## src/rtl/wb_bram_arbiter_pkg.sv

```systemverilog
// Shared definitions for the two-master Wishbone BRAM arbiter: FSM state
// encoding, grant encodings, last-served codes and a state-to-grant helper.
// The state encoding equals the one-hot grant, so gnt_o is the state register.
package wb_bram_arbiter_pkg;

    typedef enum logic [1:0] {
        ST_IDLE = 2'b00,
        ST_GNT0 = 2'b01,
        ST_GNT1 = 2'b10
    } arb_state_e;

    localparam logic [1:0] GNT_NONE = 2'b00;
    localparam logic [1:0] GNT_M0   = 2'b01;
    localparam logic [1:0] GNT_M1   = 2'b10;

    // Identity of the master that most recently released the bus
    localparam logic LAST_M0 = 1'b0;
    localparam logic LAST_M1 = 1'b1;

    function automatic logic [1:0] state_to_gnt(input arb_state_e st);
        logic [1:0] g;
        case (st)
            ST_GNT0: g = GNT_M0;
            ST_GNT1: g = GNT_M1;
            default: g = GNT_NONE;
        endcase
        return g;
    endfunction

endpackage

```

## src/rtl/wb_bram_arb_rr.sv

```systemverilog
// Round-robin next-grant logic for the Wishbone BRAM arbiter. Pure
// combinational: from both cyc requests, the current state and the
// last-served master it produces the next state and next last-served.
// A grant is only given up when its master drops cyc at a clock edge.
module wb_bram_arb_rr
    import wb_bram_arbiter_pkg::*;
(
    input  logic       cyc0,
    input  logic       cyc1,
    input  arb_state_e state,
    input  logic       last,
    output arb_state_e next_state,
    output logic       next_last
);

    // Next grant: ties in IDLE go to the master not served last; handover is direct
    always_comb begin
        next_state = state;
        next_last  = last;
        case (state)
            ST_IDLE: begin
                if (cyc0 && cyc1) begin
                    next_state = (last == LAST_M1) ? ST_GNT0 : ST_GNT1;
                end else if (cyc0) begin
                    next_state = ST_GNT0;
                end else if (cyc1) begin
                    next_state = ST_GNT1;
                end
            end
            ST_GNT0: begin
                if (!cyc0) begin
                    next_last  = LAST_M0;
                    next_state = cyc1 ? ST_GNT1 : ST_IDLE;
                end
            end
            ST_GNT1: begin
                if (!cyc1) begin
                    next_last  = LAST_M1;
                    next_state = cyc0 ? ST_GNT0 : ST_IDLE;
                end
            end
            default: next_state = ST_IDLE;
        endcase
    end

endmodule

```

## src/rtl/wb_bram_arbiter.sv

```systemverilog
// Two-master, one-slave Wishbone B3 classic arbiter in front of the BRAM port.
// m0 is the CPU core, m1 the DMA/debug master. The grant is registered, held
// for the whole CYC and rotated round-robin on release.
// Handshake: a transfer completes at the rising edge where the granted master
// has cyc&stb high and the slave returns ack; ack/err/dat go only to the
// granted master, the other sees zeros and simply waits with its cyc high.
// Optional macro WB_ARB_TIMEOUT_EN adds a slave-ack watchdog that answers a
// stalled transfer with a one-cycle err after TIMEOUT wait cycles.
module wb_bram_arbiter
    import wb_bram_arbiter_pkg::*;
#(
    parameter int AW      = 16,
    parameter int DW      = 16,
    parameter int TIMEOUT = 255
) (
    input  logic            clk,
    input  logic            rst_n,
    input  logic            m0_cyc_i,
    input  logic            m0_stb_i,
    input  logic            m0_we_i,
    input  logic [DW/8-1:0] m0_sel_i,
    input  logic [AW-1:0]   m0_adr_i,
    input  logic [DW-1:0]   m0_dat_i,
    output logic [DW-1:0]   m0_dat_o,
    output logic            m0_ack_o,
    output logic            m0_err_o,
    input  logic            m1_cyc_i,
    input  logic            m1_stb_i,
    input  logic            m1_we_i,
    input  logic [DW/8-1:0] m1_sel_i,
    input  logic [AW-1:0]   m1_adr_i,
    input  logic [DW-1:0]   m1_dat_i,
    output logic [DW-1:0]   m1_dat_o,
    output logic            m1_ack_o,
    output logic            m1_err_o,
    output logic            s_cyc_o,
    output logic            s_stb_o,
    output logic            s_we_o,
    output logic [DW/8-1:0] s_sel_o,
    output logic [AW-1:0]   s_adr_o,
    output logic [DW-1:0]   s_dat_o,
    input  logic [DW-1:0]   s_dat_i,
    input  logic            s_ack_i,
    output logic [1:0]      gnt_o,
    output logic [1:0]      dbg_state
);

    arb_state_e state;
    arb_state_e next_state;
    logic       last;
    logic       next_last;
    logic       sel0;
    logic       sel1;
    logic       timeout_hit;

    wb_bram_arb_rr u_rr (
        .cyc0       (m0_cyc_i),
        .cyc1       (m1_cyc_i),
        .state      (state),
        .last       (last),
        .next_state (next_state),
        .next_last  (next_last)
    );

    // Grant state and last-served master; reset leaves m0 winning the first tie
    always_ff @(posedge clk or negedge rst_n) begin
        if (!rst_n) begin
            state <= ST_IDLE;
            last  <= LAST_M1;
        end else begin
            state <= next_state;
            last  <= next_last;
        end
    end

    assign sel0      = (state == ST_GNT0);
    assign sel1      = (state == ST_GNT1);
    assign gnt_o     = state_to_gnt(state);
    assign dbg_state = state;

`ifdef WB_ARB_TIMEOUT_EN
    localparam int CW_RAW = $clog2(TIMEOUT + 1);
    localparam int CW     = (CW_RAW < 8) ? 8 : CW_RAW;

    logic [CW-1:0] wait_cnt;

    assign timeout_hit = (wait_cnt == CW'(TIMEOUT));

    // Counts cycles a strobed transfer waits for ack; restarts on any progress
    always_ff @(posedge clk or negedge rst_n) begin
        if (!rst_n) begin
            wait_cnt <= '0;
        end else if (timeout_hit || (next_state != state) || !s_stb_o || s_ack_i) begin
            wait_cnt <= '0;
        end else begin
            wait_cnt <= wait_cnt + CW'(1);
        end
    end

    assign m0_err_o = sel0 & timeout_hit;
    assign m1_err_o = sel1 & timeout_hit;
`else
    logic [31:0] unused_timeout;

    assign unused_timeout = TIMEOUT;
    assign timeout_hit    = 1'b0;
    assign m0_err_o       = 1'b0;
    assign m1_err_o       = 1'b0;
`endif

    // Slave side follows the granted master; idle and timeout cycles present nothing
    always_comb begin
        s_cyc_o = 1'b0;
        s_stb_o = 1'b0;
        s_we_o  = 1'b0;
        s_sel_o = '0;
        s_adr_o = '0;
        s_dat_o = '0;
        if (sel0) begin
            s_cyc_o = m0_cyc_i;
            s_stb_o = m0_stb_i;
            s_we_o  = m0_we_i;
            s_sel_o = m0_sel_i;
            s_adr_o = m0_adr_i;
            s_dat_o = m0_dat_i;
        end else if (sel1) begin
            s_cyc_o = m1_cyc_i;
            s_stb_o = m1_stb_i;
            s_we_o  = m1_we_i;
            s_sel_o = m1_sel_i;
            s_adr_o = m1_adr_i;
            s_dat_o = m1_dat_i;
        end
        if (timeout_hit) begin
            s_cyc_o = 1'b0;
            s_stb_o = 1'b0;
        end
    end

    assign m0_ack_o = sel0 & s_ack_i & ~timeout_hit;
    assign m1_ack_o = sel1 & s_ack_i & ~timeout_hit;
    assign m0_dat_o = sel0 ? s_dat_i : '0;
    assign m1_dat_o = sel1 ? s_dat_i : '0;

endmodule
```

## config.mk

```make
export PLATFORM = ihp-sg13g2
export DESIGN_NAME = wb_bram_arbiter
export DESIGN_NICKNAME = d
export VERILOG_FILES = /design/src/rtl/wb_bram_arbiter_pkg.sv /design/src/rtl/wb_bram_arb_rr.sv /design/src/rtl/wb_bram_arbiter.sv
export SDC_FILE = /design/constraint.sdc
export NUM_CORES = 1
export LEC_CHECK = 0
export BUFFER_PORTS_ARGS = -buffer_cell sg13g2_buf_4
export CORE_ASPECT_RATIO = 1.2
export CORE_MARGIN = 22
export CORE_UTILIZATION = 34
export CTS_CLUSTER_SIZE = 5
export DETAILED_ROUTE_END_ITERATION = 7
export PLACE_DENSITY = 0.89
export SLEW_MARGIN = 25
export SYNTH_ARGS = -nofsm -noshare
export SYNTH_HDL_FRONTEND = slang
export SYNTH_SLANG_ARGS = --single-unit
```

## constraint.sdc

```tcl
create_clock -name clk -period 1.3 [get_ports clk]
set_input_delay 0.325 -clock clk [delete_from_list [all_inputs] [get_ports clk]]
set_output_delay 0.325 -clock clk [all_outputs]
set_load 0.1 [all_outputs]
```

==> flow_metrics.tcl, run 1 <==
set metrics [dict create \
    status "stopped before the end" \
    failing_step "5_1_grt" \
    stop_error "[ERROR DPL-0038] Utilization greater than 100%, impossible to legalize" \
    initial_core_util 0.3595 \
    place_hpwl_um 8764 \
    synth.distinct_cells 16 \
    seq_area_frac_synth 0.09130 \
    synth_warnings 1 \
    synthesis.area_sq_mm 0.001611 \
    ys_ff_latch 3 \
    cts_root_buf "buf_4" \
    cts_htree_levels 1 \
    worstEpCategory "primary output" \
    rows 19 \
    die_y_um 119.4 \
    avgSynthCellArea_sq_um 11.43 \
    dp.cells 316 \
    cts_sinks 3 \
    io_buffers 167 \
    io_pins 170 \
    clock_path_buffers 2 \
    grt_start_max_net_pins 9 \
    cts_hold_buffers 0 \
    cts_buffers 3 \
    fp.dieW_um 106.8 \
    place_congestion 0.6169 \
    synthCells 141 \
    crit_endpoint "s_adr_o[8]" \
]
==> cells by family after synthesis <==
family,count (synthesis),synth area share
AO/OA/AOI/OAI,41,0.2719
flip-flops,3,0.09130
buffers and inverters,53,0.3855
AND/OR/NAND/NOR,43,0.2468
other,1,0.004508
==> per-stage QoR <==
step | setup WS [ps] | util | area (sq um)
CTS | -3.476 | 0.9818 | 4400
global placement | 98.89 | 0.8935 | 4004
detailed placement | 75.27 | 0.8935 | 4004
floorplan | -106.3 | - | 1756
==> synthesized netlist by cell type <==
library cell  instances  area share
nor2b_1               1      0.0056
inv_1                38        0.13
nand2b_1              1      0.0056
nor2b_2               2       0.016
tielo                 1      0.0045
or2_2                 1      0.0068
and2_1               36        0.20
nor2_1                1      0.0045
buf_16                5        0.14
buf_8                 7        0.10
or2_1                 1      0.0056
a21oi_1               2       0.011
a22oi_1              37        0.25
buf_1                 3       0.014
dfrbpq_1              3       0.091
o21ai_1               2       0.011
==> repair_timing <==
| action | 4_1_cts |
|---|---|
| gates resized for setup | 39 |
| setup endpoints to repair | 60 |
| setup buffers | 1 |
| pin swaps | 1 |
| gates cloned | 0 |
==> run 2, diff against run 1 <==
--- a/config.mk
+++ b/config.mk
@@ -6,12 +6,10 @@
 export NUM_CORES = 1
 export LEC_CHECK = 0
 export BUFFER_PORTS_ARGS = -buffer_cell sg13g2_buf_4
-export CORE_ASPECT_RATIO = 1.2
-export CORE_MARGIN = 22
-export CORE_UTILIZATION = 34
-export CTS_CLUSTER_SIZE = 5
+export CORE_AREA = 22 22 113 116
 export DETAILED_ROUTE_END_ITERATION = 7
-export PLACE_DENSITY = 0.89
+export DIE_AREA = 0 0 135 138
+export PLACE_DENSITY_LB_ADDON = 0.15
 export SLEW_MARGIN = 25
 export SYNTH_ARGS = -nofsm -noshare
 export SYNTH_HDL_FRONTEND = slang
==> flow_metrics.tcl, run 2 <==
set metrics [dict create \
    rows 24 \
    cp_num_buf_inv 3 \
    synth_top_area_frac 0.2493 \
    slew_headroom 0.9531 \
    reg2reg_slack_ps 630 \
    nets 421 \
    drt-total-wl_um 10180 \
    busiest_layer "Metal2" \
    p_clk_frac 0.043 \
    max_stage_delay_ps 190 \
    synth_common_cells "inv_1 (38), a22oi_1 (37), and2_1 (36)" \
    vias 1535 \
    cts_root_buf "buf_4" \
    io_buffers 167 \
    synth.distinct_cells 16 \
    cts_sinks 3 \
    avgSynthCellArea_sq_um 11.43 \
    io_pins 170 \
    seqPwrFrac 0.060 \
    period_minus_slack_ps 1267 \
    hold_violations 0 \
    drive_gt1_frac 0.7859 \
    dpl-instance-area_sq_mm 0.003979 \
    synth_area_leaders "a22oi_1 (25%), and2_1 (20%), buf_16 (14%)" \
    fp.dieW_um 135 \
    fillers 442 \
    seq_area_frac_synth 0.09130 \
    max_slew.worst_pin.slew_ps 117.6 \
    critPathMaxFanout 8 \
    place_hpwl_um 8636 \
    layout_common_cells "buf_4 (111), buf_8 (64), a22oi_1 (37), inv_2 (37), and2_2 (25)" \
    grt_usage 0.07013 \
    max_freq_mhz 789.3 \
    ys_ff_latch 3 \
    tritoncts "built" \
    multi_input_area_sq_um 881.8 \
    metal2_usage 0.1882 \
    power.density_mw_per_mm2 548.5 \
    synth_warnings 1 \
    worstPathRequired_ps 980 \
    comb_power_share 0.897 \
    cp.depth 5 \
    use_metal3 0.1003 \
    critPathLaunchType "flop" \
    use_metal4 0.001981 \
    core_sq_mm 0.008230 \
    first_iter_violations 69 \
    grt.overflow.total 0 \
    worst_ep_arrival_time_ps 940 \
    syn_to_final_growth_pct 208.8 \
    finClkSkew_ps 0.8309 \
    critPathKind "flop to output port" \
    final_common_cell "buf_4" \
    insertion_delay_ps 150 \
    antennaDiodeCount 0 \
    leakage_nw 287.6 \
    clock_path_buffers 2 \
    routedWlPerCell_um 31.14 \
    yosysMostFrequentCell "inv_1" \
    status "complete, no violations" \
    vias_per_cell 4.694 \
    min_period_over_period 0.9746 \
    rr_endpoint "dbg_state[0]$_DFFE_PN0P_" \
    firstDrtPassIters 4 \
    swShare 0.5484 \
    cp-end-kind "output port" \
    cpLargestDelayFamily "buffers and inverters" \
    grt_pass1_wl_um 13700 \
    hold_path_class "flop to flop" \
    cts.clk_slew.worst_paths_ps 30 \
    cts_htree_levels 1 \
    internal-power_mw 1.232 \
    place_congestion 0.6104 \
    die-area_sq_mm 0.01863 \
    cts_hold_buffers 0 \
    largest_reg_flops 2 \
    cts_buffers 3 \
    drv_cap 0 \
    drv_fanout 0 \
    synth_top_cell_by_area "a22oi_1" \
    ir_drop_uv 5124 \
    path_cells "nor2b_2, buf_8, buf_1, and2_2, buf_8" \
    final_util 0.6045 \
    synthCells 141 \
    drc_errors 0 \
    maxSlewViolCount 0 \
    grt_pass1_vias 1619 \
    cp_slowest_cell "dfrbpq_2" \
    initial_core_util 0.1958 \
    p_sw_mw 1.497 \
    synthesis.area_sq_mm 0.001611 \
    die_y_um 138 \
    critPathLaunch "dbg_state[0]$_DFFE_PN0P_" \
    tns_ps 0 \
    critPathMostFrequentCell "buf_8" \
    seqCellArea_sq_um 150.6 \
    setup_viol 0 \
    cp-endpoint "m0_dat_o[0]" \
    ff2ff_path_depth 4 \
    r2r_start "dbg_state[0]$_DFFE_PN0P_" \
    ys.flop_type "dfrbpq_1" \
    antenna_found_initial 0 \
    design_area_sq_mm 0.004975 \
    n_tap_cell 0 \
    grt_start_max_net_pins 9 \
    rsz0062_at_grt "yes" \
    ant_nets 0 \
]
run 2: power by group through the flow:
stage                     sequential, mW  combinational, mW  clock (mW)
final                              0.163               2.45       0.117
after global routing               0.165               2.52       0.127
after CTS                          0.162               2.27       0.120
after detailed placement           0.170               1.99           0
after global placement             0.169               2.00           0
after floorplan                    0.199               1.47           0
run 2: kinds of logic after synthesis:
logic type | Yosys count | synth area share
and+or+nand+nor | 43 | 0.2468
AOI/OAI and AO/OA | 41 | 0.2719
buffers and inverters | 53 | 0.3855
other | 1 | 0.004508
DFF | 3 | 0.09130
run 2: layer usage:
layer | up-vias | wire length (um)
Metal5 | - | 0
Metal4 | 0 | 186
Metal3 | 14 | 4042
Metal2 | 695 | 5954
Metal1 | 826 | -
run 2: how the worst min path moves through the flow:
stage,start,depth (start not counted),slack (ps),endpoint
floorplan,last$_DFFE_PN1P_,2,290,last$_DFFE_PN1P_
global placement,last$_DFFE_PN1P_,2,310,last$_DFFE_PN1P_
detailed placement,last$_DFFE_PN1P_,2,310,last$_DFFE_PN1P_
CTS,last$_DFFE_PN1P_,2,320,last$_DFFE_PN1P_
global route,m0_cyc_i,2,340,dbg_state[0]$_DFFE_PN0P_
finish,last$_DFFE_PN1P_,2,320,last$_DFFE_PN1P_
run 2: cell type report:
| class | count | share of cell area |
|---|---|---|
| multi-input cells | 84 | 0.1772 |
| tie cells | 2 | 0.002918 |
| clock buffers | 3 | 0.008753 |
| flip-flops and latches | 3 | 0.03027 |
| clock inverters | 1 | 0.001094 |
| inverters | 38 | 0.05507 |
| repair buffers | 196 | 0.7247 |
run 2: through the flow:
stage                     worst slack (ps)  std cells  hold WS [ps]  total power [mW]
after floorplan                     -106.3        142         285.2             1.671
after global placement               76.91        317         311.5             2.164
after detailed placement             58.15        317         313.7             2.162
after CTS                            6.022        326         320.9             2.550
after global routing                -39.17        327         336.9             2.812
final                                33.03        327         323.0             2.729
run 2: worst register-to-register path, stage by stage, from the launching register on:
cell      delay, ps
dfrbpq_2        190
buf_1           110
or2_1           120
o21ai_1          40
and2_1          100
run 2: what timing repair did:
item	CTS	global route
gates resized for setup	59	37
setup buffers	5	1
setup endpoints to repair	60	57
hold endpoints to repair	0	0
pin swaps	0	10
(Power assumes the default switching activity.)
==> run 3, diff against run 2 <==
--- a/config.mk
+++ b/config.mk
@@ -6,9 +6,11 @@
 export NUM_CORES = 1
 export LEC_CHECK = 0
 export BUFFER_PORTS_ARGS = -buffer_cell sg13g2_buf_4
-export CORE_AREA = 22 22 113 116
+export CELL_PAD_IN_SITES_DETAIL_PLACEMENT = 1
+export CELL_PAD_IN_SITES_GLOBAL_PLACEMENT = 1
+export CORE_AREA = 20 20 111 114
 export DETAILED_ROUTE_END_ITERATION = 7
-export DIE_AREA = 0 0 135 138
+export DIE_AREA = 0 0 131 134
 export PLACE_DENSITY_LB_ADDON = 0.15
 export SLEW_MARGIN = 25
 export SYNTH_ARGS = -nofsm -noshare
==> flow_metrics.tcl, run 3 (synthesis results as in run 2) <==
set metrics [dict create \
    status "finished with violations" \
    violations "setup timing" \
    period_minus_slack_ps 1314 \
    antenna_found_initial 0 \
    use_metal4 0 \
    n_tap_cell 0 \
    first_iter_violations 86 \
    die_y_um 134 \
    dpl-instance-area_sq_mm 0.004013 \
    busiest_layer "Metal2" \
    antennaDiodeCount 0 \
    worst_ep_arrival_time_ps 990 \
    routedWlPerCell_um 32.20 \
    tritoncts "built" \
    drc_errors 0 \
    largest_reg_flops 2 \
    initial_core_util 0.1958 \
    ant_nets 0 \
    slew_headroom 0.9364 \
    cts_buffers 3 \
    cts_sinks 3 \
    design_area_sq_mm 0.005182 \
    fp.dieW_um 131 \
    drv_cap 0 \
    rows 24 \
    final_common_cell "buf_4" \
    drv_fanout 0 \
    cts.clk_slew.worst_paths_ps 30 \
    drive_gt1_frac 0.7840 \
    cp-end-kind "output port" \
    cts_root_buf "buf_4" \
    core_sq_mm 0.008230 \
    layout_common_cells "buf_4 (106), buf_8 (62), a22oi_1 (37), inv_2 (37), and2_2 (26)" \
    nets 418 \
    io_pins 170 \
    total_power_mw 2.829 \
    syn_to_final_growth_pct 221.6 \
    critPathMaxFanout 7 \
    max_freq_mhz 761.1 \
    place_congestion 0.6176 \
    ir_drop_uv 5299 \
    grt_pass1_wl_um 14000 \
    rsz0062_at_grt "yes" \
    maxSlewViolCount 0 \
    leakage_nw 249.3 \
    grt.overflow.total 0 \
    vias 1514 \
    critPathLaunchType "flop" \
    hold_path_class "flop to flop" \
    io_buffers 167 \
    power.density_mw_per_mm2 545.9 \
    grt_pass1_vias 1641 \
    clock_path_buffers 2 \
    die-area_sq_mm 0.01755 \
    hold_violations 0 \
    critPathKind "flop to output port" \
    place_hpwl_um 8907 \
    grt_usage 0.07579 \
    vias_per_cell 4.673 \
    insertion_delay_ps 150 \
    grt_start_max_net_pins 9 \
    worstPathRequired_ps 980 \
    setup_viol 5 \
    use_metal3 0.1270 \
    drt-total-wl_um 10430 \
    firstDrtPassIters 4 \
    setup_ws_ps -13.97 \
    max_slew.worst_pin.slew_ps 159.4 \
    cts_htree_levels 1 \
    min_period_over_period 1.011 \
    metal2_usage 0.1837 \
    finClkSkew_ps 0.4242 \
]
-- run 3: cell count changes in the layout (fill, tap and decap cells not counted), sizes merged --
cell	delta
buf	-3
-- run 3: area by class of cell --
type / count / area (sq um)
fill: 540 / 3048
clock buffer: 3 / 43.55
multi-input combinational: 84 / 883.6
clock inverter: 1 / 5.443
inverter: 38 / 274.0
tie: 2 / 14.52
timing repair buffer: 193 / 3810
sequential: 3 / 150.6
-- run 3: stage by stage --
step / cells / hold slack, ps / setup WS [ps] / setup TNS [ps] / utilization
floorplan: 142 / 285.2 / -106.3 / -1054 / -
global placement: 313 / 309.0 / 90.55 / 0 / 0.4877
detailed placement: 313 / 321.4 / 52.87 / 0 / 0.4877
CTS: 319 / 326.6 / -24.00 / -252.3 / 0.5578
global route: 324 / 325.3 / -78.40 / -2312 / 0.6296
finish: 324 / 321.9 / -13.97 / -40.36 / 0.6296
-- run 3: path summary, 6_finish.rpt --
check	from	endpoint	slack, ps	cells after the start
hold / removal	last$_DFFE_PN1P_	last$_DFFE_PN1P_	320	2
min in group asynchronous	rst_n	dbg_state[1]$_DFFE_PN0P_	350	1
hold reg to reg	last$_DFFE_PN1P_	last$_DFFE_PN1P_	320	2
setup reg to reg	dbg_state[1]$_DFFE_PN0P_	dbg_state[1]$_DFFE_PN0P_	530	5
setup / recovery	dbg_state[0]$_DFFE_PN0P_	s_dat_o[8]	-10	6
max in group asynchronous	rst_n	dbg_state[0]$_DFFE_PN0P_	930	1
-- run 3: report_power, final --
part / total, mW / internal (mW) / switching, mW
logic: 2.55 / 1.07 / 1.48
clock network: 0.120 / 0.0860 / 0.0335
registers: 0.163 / 0.152 / 0.0103
-- run 3: critical path, stage by stage, from the launching register on --
cell      delay, ps
dfrbpq_2        190
nor2b_2         190
buf_8           140
buf_8            80
a22oi_1          70
inv_2            70
buf_16           90
-- run 3: repair_timing --
| action | CTS | global route |
|---|---|---|
| pin swaps | 2 | 19 |
| setup buffers | 2 | 5 |
| endpoints found under the setup margin | 56 | 60 |
| hold buffers | 0 | 0 |
| gates resized for setup | 59 | 38 |
-- run 3: routing by layer --
layer	up-vias	routed length, um
Metal5	-	0
Metal4	0	45
Metal3	9	4921
Metal2	685	5468
Metal1	820	-
==> run 4, diff against run 3 <==
--- a/config.mk
+++ b/config.mk
@@ -12,7 +12,6 @@
 export DETAILED_ROUTE_END_ITERATION = 7
 export DIE_AREA = 0 0 131 134
 export PLACE_DENSITY_LB_ADDON = 0.15
-export SLEW_MARGIN = 25
 export SYNTH_ARGS = -nofsm -noshare
 export SYNTH_HDL_FRONTEND = slang
 export SYNTH_SLANG_ARGS = --single-unit
==> constraint.sdc (replaced) <==
create_clock -name clk -period 1.7 [get_ports clk]
set_input_delay 0.425 -clock clk [delete_from_list [all_inputs] [get_ports clk]]
set_output_delay 0.425 -clock clk [all_outputs]
set_load 0.1 [all_outputs]
==> flow_metrics.tcl, run 4 (synthesis results as in run 2) <==
set metrics [dict create \
    status "complete, no violations" \
    critPathKind "flop to output port" \
    fillers 631 \
    io_buffers 167 \
    wl_metal4_um 36 \
    cp-end-kind "output port" \
    use_metal4 0 \
    first_iter_violations 39 \
    fin_hold_ws_ps 312.5 \
    cp_slowest_cell "dfrbpq_2" \
    finClkSkew_ps 0.5087 \
    grt_usage 0.07364 \
    drv_cap 0 \
    use_metal3 0.1276 \
    min_period_over_period 0.9285 \
    layout_common_cells "buf_4 (170), inv_1 (39), a22oi_1 (37)" \
    max_stage_delay_ps 220 \
    routedWlPerCell_um 29.51 \
    worst_ep_arrival_time_ps 1150 \
    clock_path_buffers 2 \
    tritoncts "built" \
    min_path_cells 2 \
    maxSlewViolCount 0 \
    grt_start_max_net_pins 9 \
    cp.depth 6 \
    final_common_cell "buf_4" \
    hold_violations 0 \
    design_area_sq_mm 0.003899 \
    rsz0062_at_grt "no" \
    drt-metal2-wl_um 4750 \
    ant_nets 0 \
    metal2_usage 0.1728 \
    max_slew.worst_pin.slew_ps 161.3 \
    ff2ff_path_depth 3 \
    largest_reg_flops 2 \
    fp.dieW_um 131 \
    vias 1479 \
    drv_fanout 0 \
    cpLargestDelayFamily "buffers and inverters" \
    critPathMaxFanout 8 \
    die-area_sq_mm 0.01755 \
    cts_htree_levels 1 \
    ir_drop_uv 2928 \
    seqCellArea_sq_um 150.6 \
    setup_ws_ps 121.6 \
    cts.clk_slew.worst_paths_ps 30 \
    drt-total-wl_um 9532 \
    cts_resized 0 \
    cp_num_buf_inv 4 \
    final_util 0.4738 \
    wl_metal3_um 4745 \
    tns_ps 0 \
    setup_viol 0 \
    nets 417 \
    grt_pass1_vias 1629 \
    max_freq_mhz 633.5 \
    grt_pass1_wl_um 13670 \
    n_tap_cell 0 \
    critPathLaunchType "flop" \
    cts_root_buf "buf_4" \
    die_y_um 134 \
    cts_hold_buffers 0 \
    period_minus_slack_ps 1578 \
    initial_core_util 0.1958 \
    core_sq_mm 0.008230 \
    busiest_layer "Metal2" \
    drive_gt1_frac 0.5542 \
    drc_errors 0 \
    slew_headroom 0.9357 \
    cts_buffers 3 \
    antenna_found_initial 0 \
    leakage_nw 282.2 \
    post-cts-setup-buffers 0 \
    place_congestion 0.6188 \
    path_cells "nor2b_2, buf_8, buf_1, a22oi_1, inv_1, buf_4" \
    antennaDiodeCount 0 \
    multi_input_area_sq_um 836.4 \
    firstDrtPassIters 4 \
    rows 24 \
    post-place-ws_ps 249.9 \
    worstPathRequired_ps 1270 \
    grt.overflow.total 0 \
    syn_to_final_growth_pct 142.0 \
    place_hpwl_um 8983 \
    cts_sinks 3 \
    power.density_mw_per_mm2 436.5 \
    vias_per_cell 4.579 \
    io_pins 170 \
    dpl-instance-area_sq_mm 0.003828 \
    hold_path_class "flop to flop" \
    insertion_delay_ps 150 \
]
-- run 4: changes by cell type in the layout (fill, tap and decap cells not counted) --
cell	delta
buf_8	-60
and2_1	+26
buf_16	-17
inv_1	+37
buf_4	+64
buf_2	+1
inv_2	-37
buf_1	+11
and2_2	-26
-- run 4: area by class of cell --
class,instances,share of cell area
Inverter,38,0.05305
Timing Repair Buffer,192,0.6775
Clock inverter,1,0.001396
Sequential cell,3,0.03862
Clock buffer,3,0.01117
Tie cell,2,0.003723
Multi-Input combinational cell,84,0.2145
-- run 4: stage by stage --
stage | total power [mW] | instances
floorplan | 1.233 | 142
global placement | 1.608 | 316
detailed placement | 1.614 | 316
CTS | 1.709 | 320
global route | 1.767 | 323
finish | 1.702 | 323
-- run 4: layer usage --
metal,vias up,share of wire
Metal5,-,0
Metal2,652,0.50
Metal1,817,-
Metal4,0,0.0038
Metal3,10,0.50
-- run 4: final timing paths --
kind | startpoint | to | slack, ps
worst min register to register | last$_DFFE_PN1P_ | last$_DFFE_PN1P_ | 310
worst max-delay path | dbg_state[1]$_DFFE_PN0P_ | s_dat_o[11] | 120
min in group asynchronous | rst_n | dbg_state[1]$_DFFE_PN0P_ | 450
worst max register to register | dbg_state[1]$_DFFE_PN0P_ | dbg_state[1]$_DFFE_PN0P_ | 1080
max in group asynchronous | rst_n | dbg_state[0]$_DFFE_PN0P_ | 1230
worst min-delay path | last$_DFFE_PN1P_ | last$_DFFE_PN1P_ | 310
-- run 4: report_power, final --
group	switching, mW	internal (mW)
logic	1.04	0.445
registers	0.0123	0.117
clock network	0.0250	0.0657
-- run 4: tightest hold or removal path, stage by stage (launching register included) --
cell      delay [ps]
dfrbpq_1         190
inv_1             40
a21oi_1           50
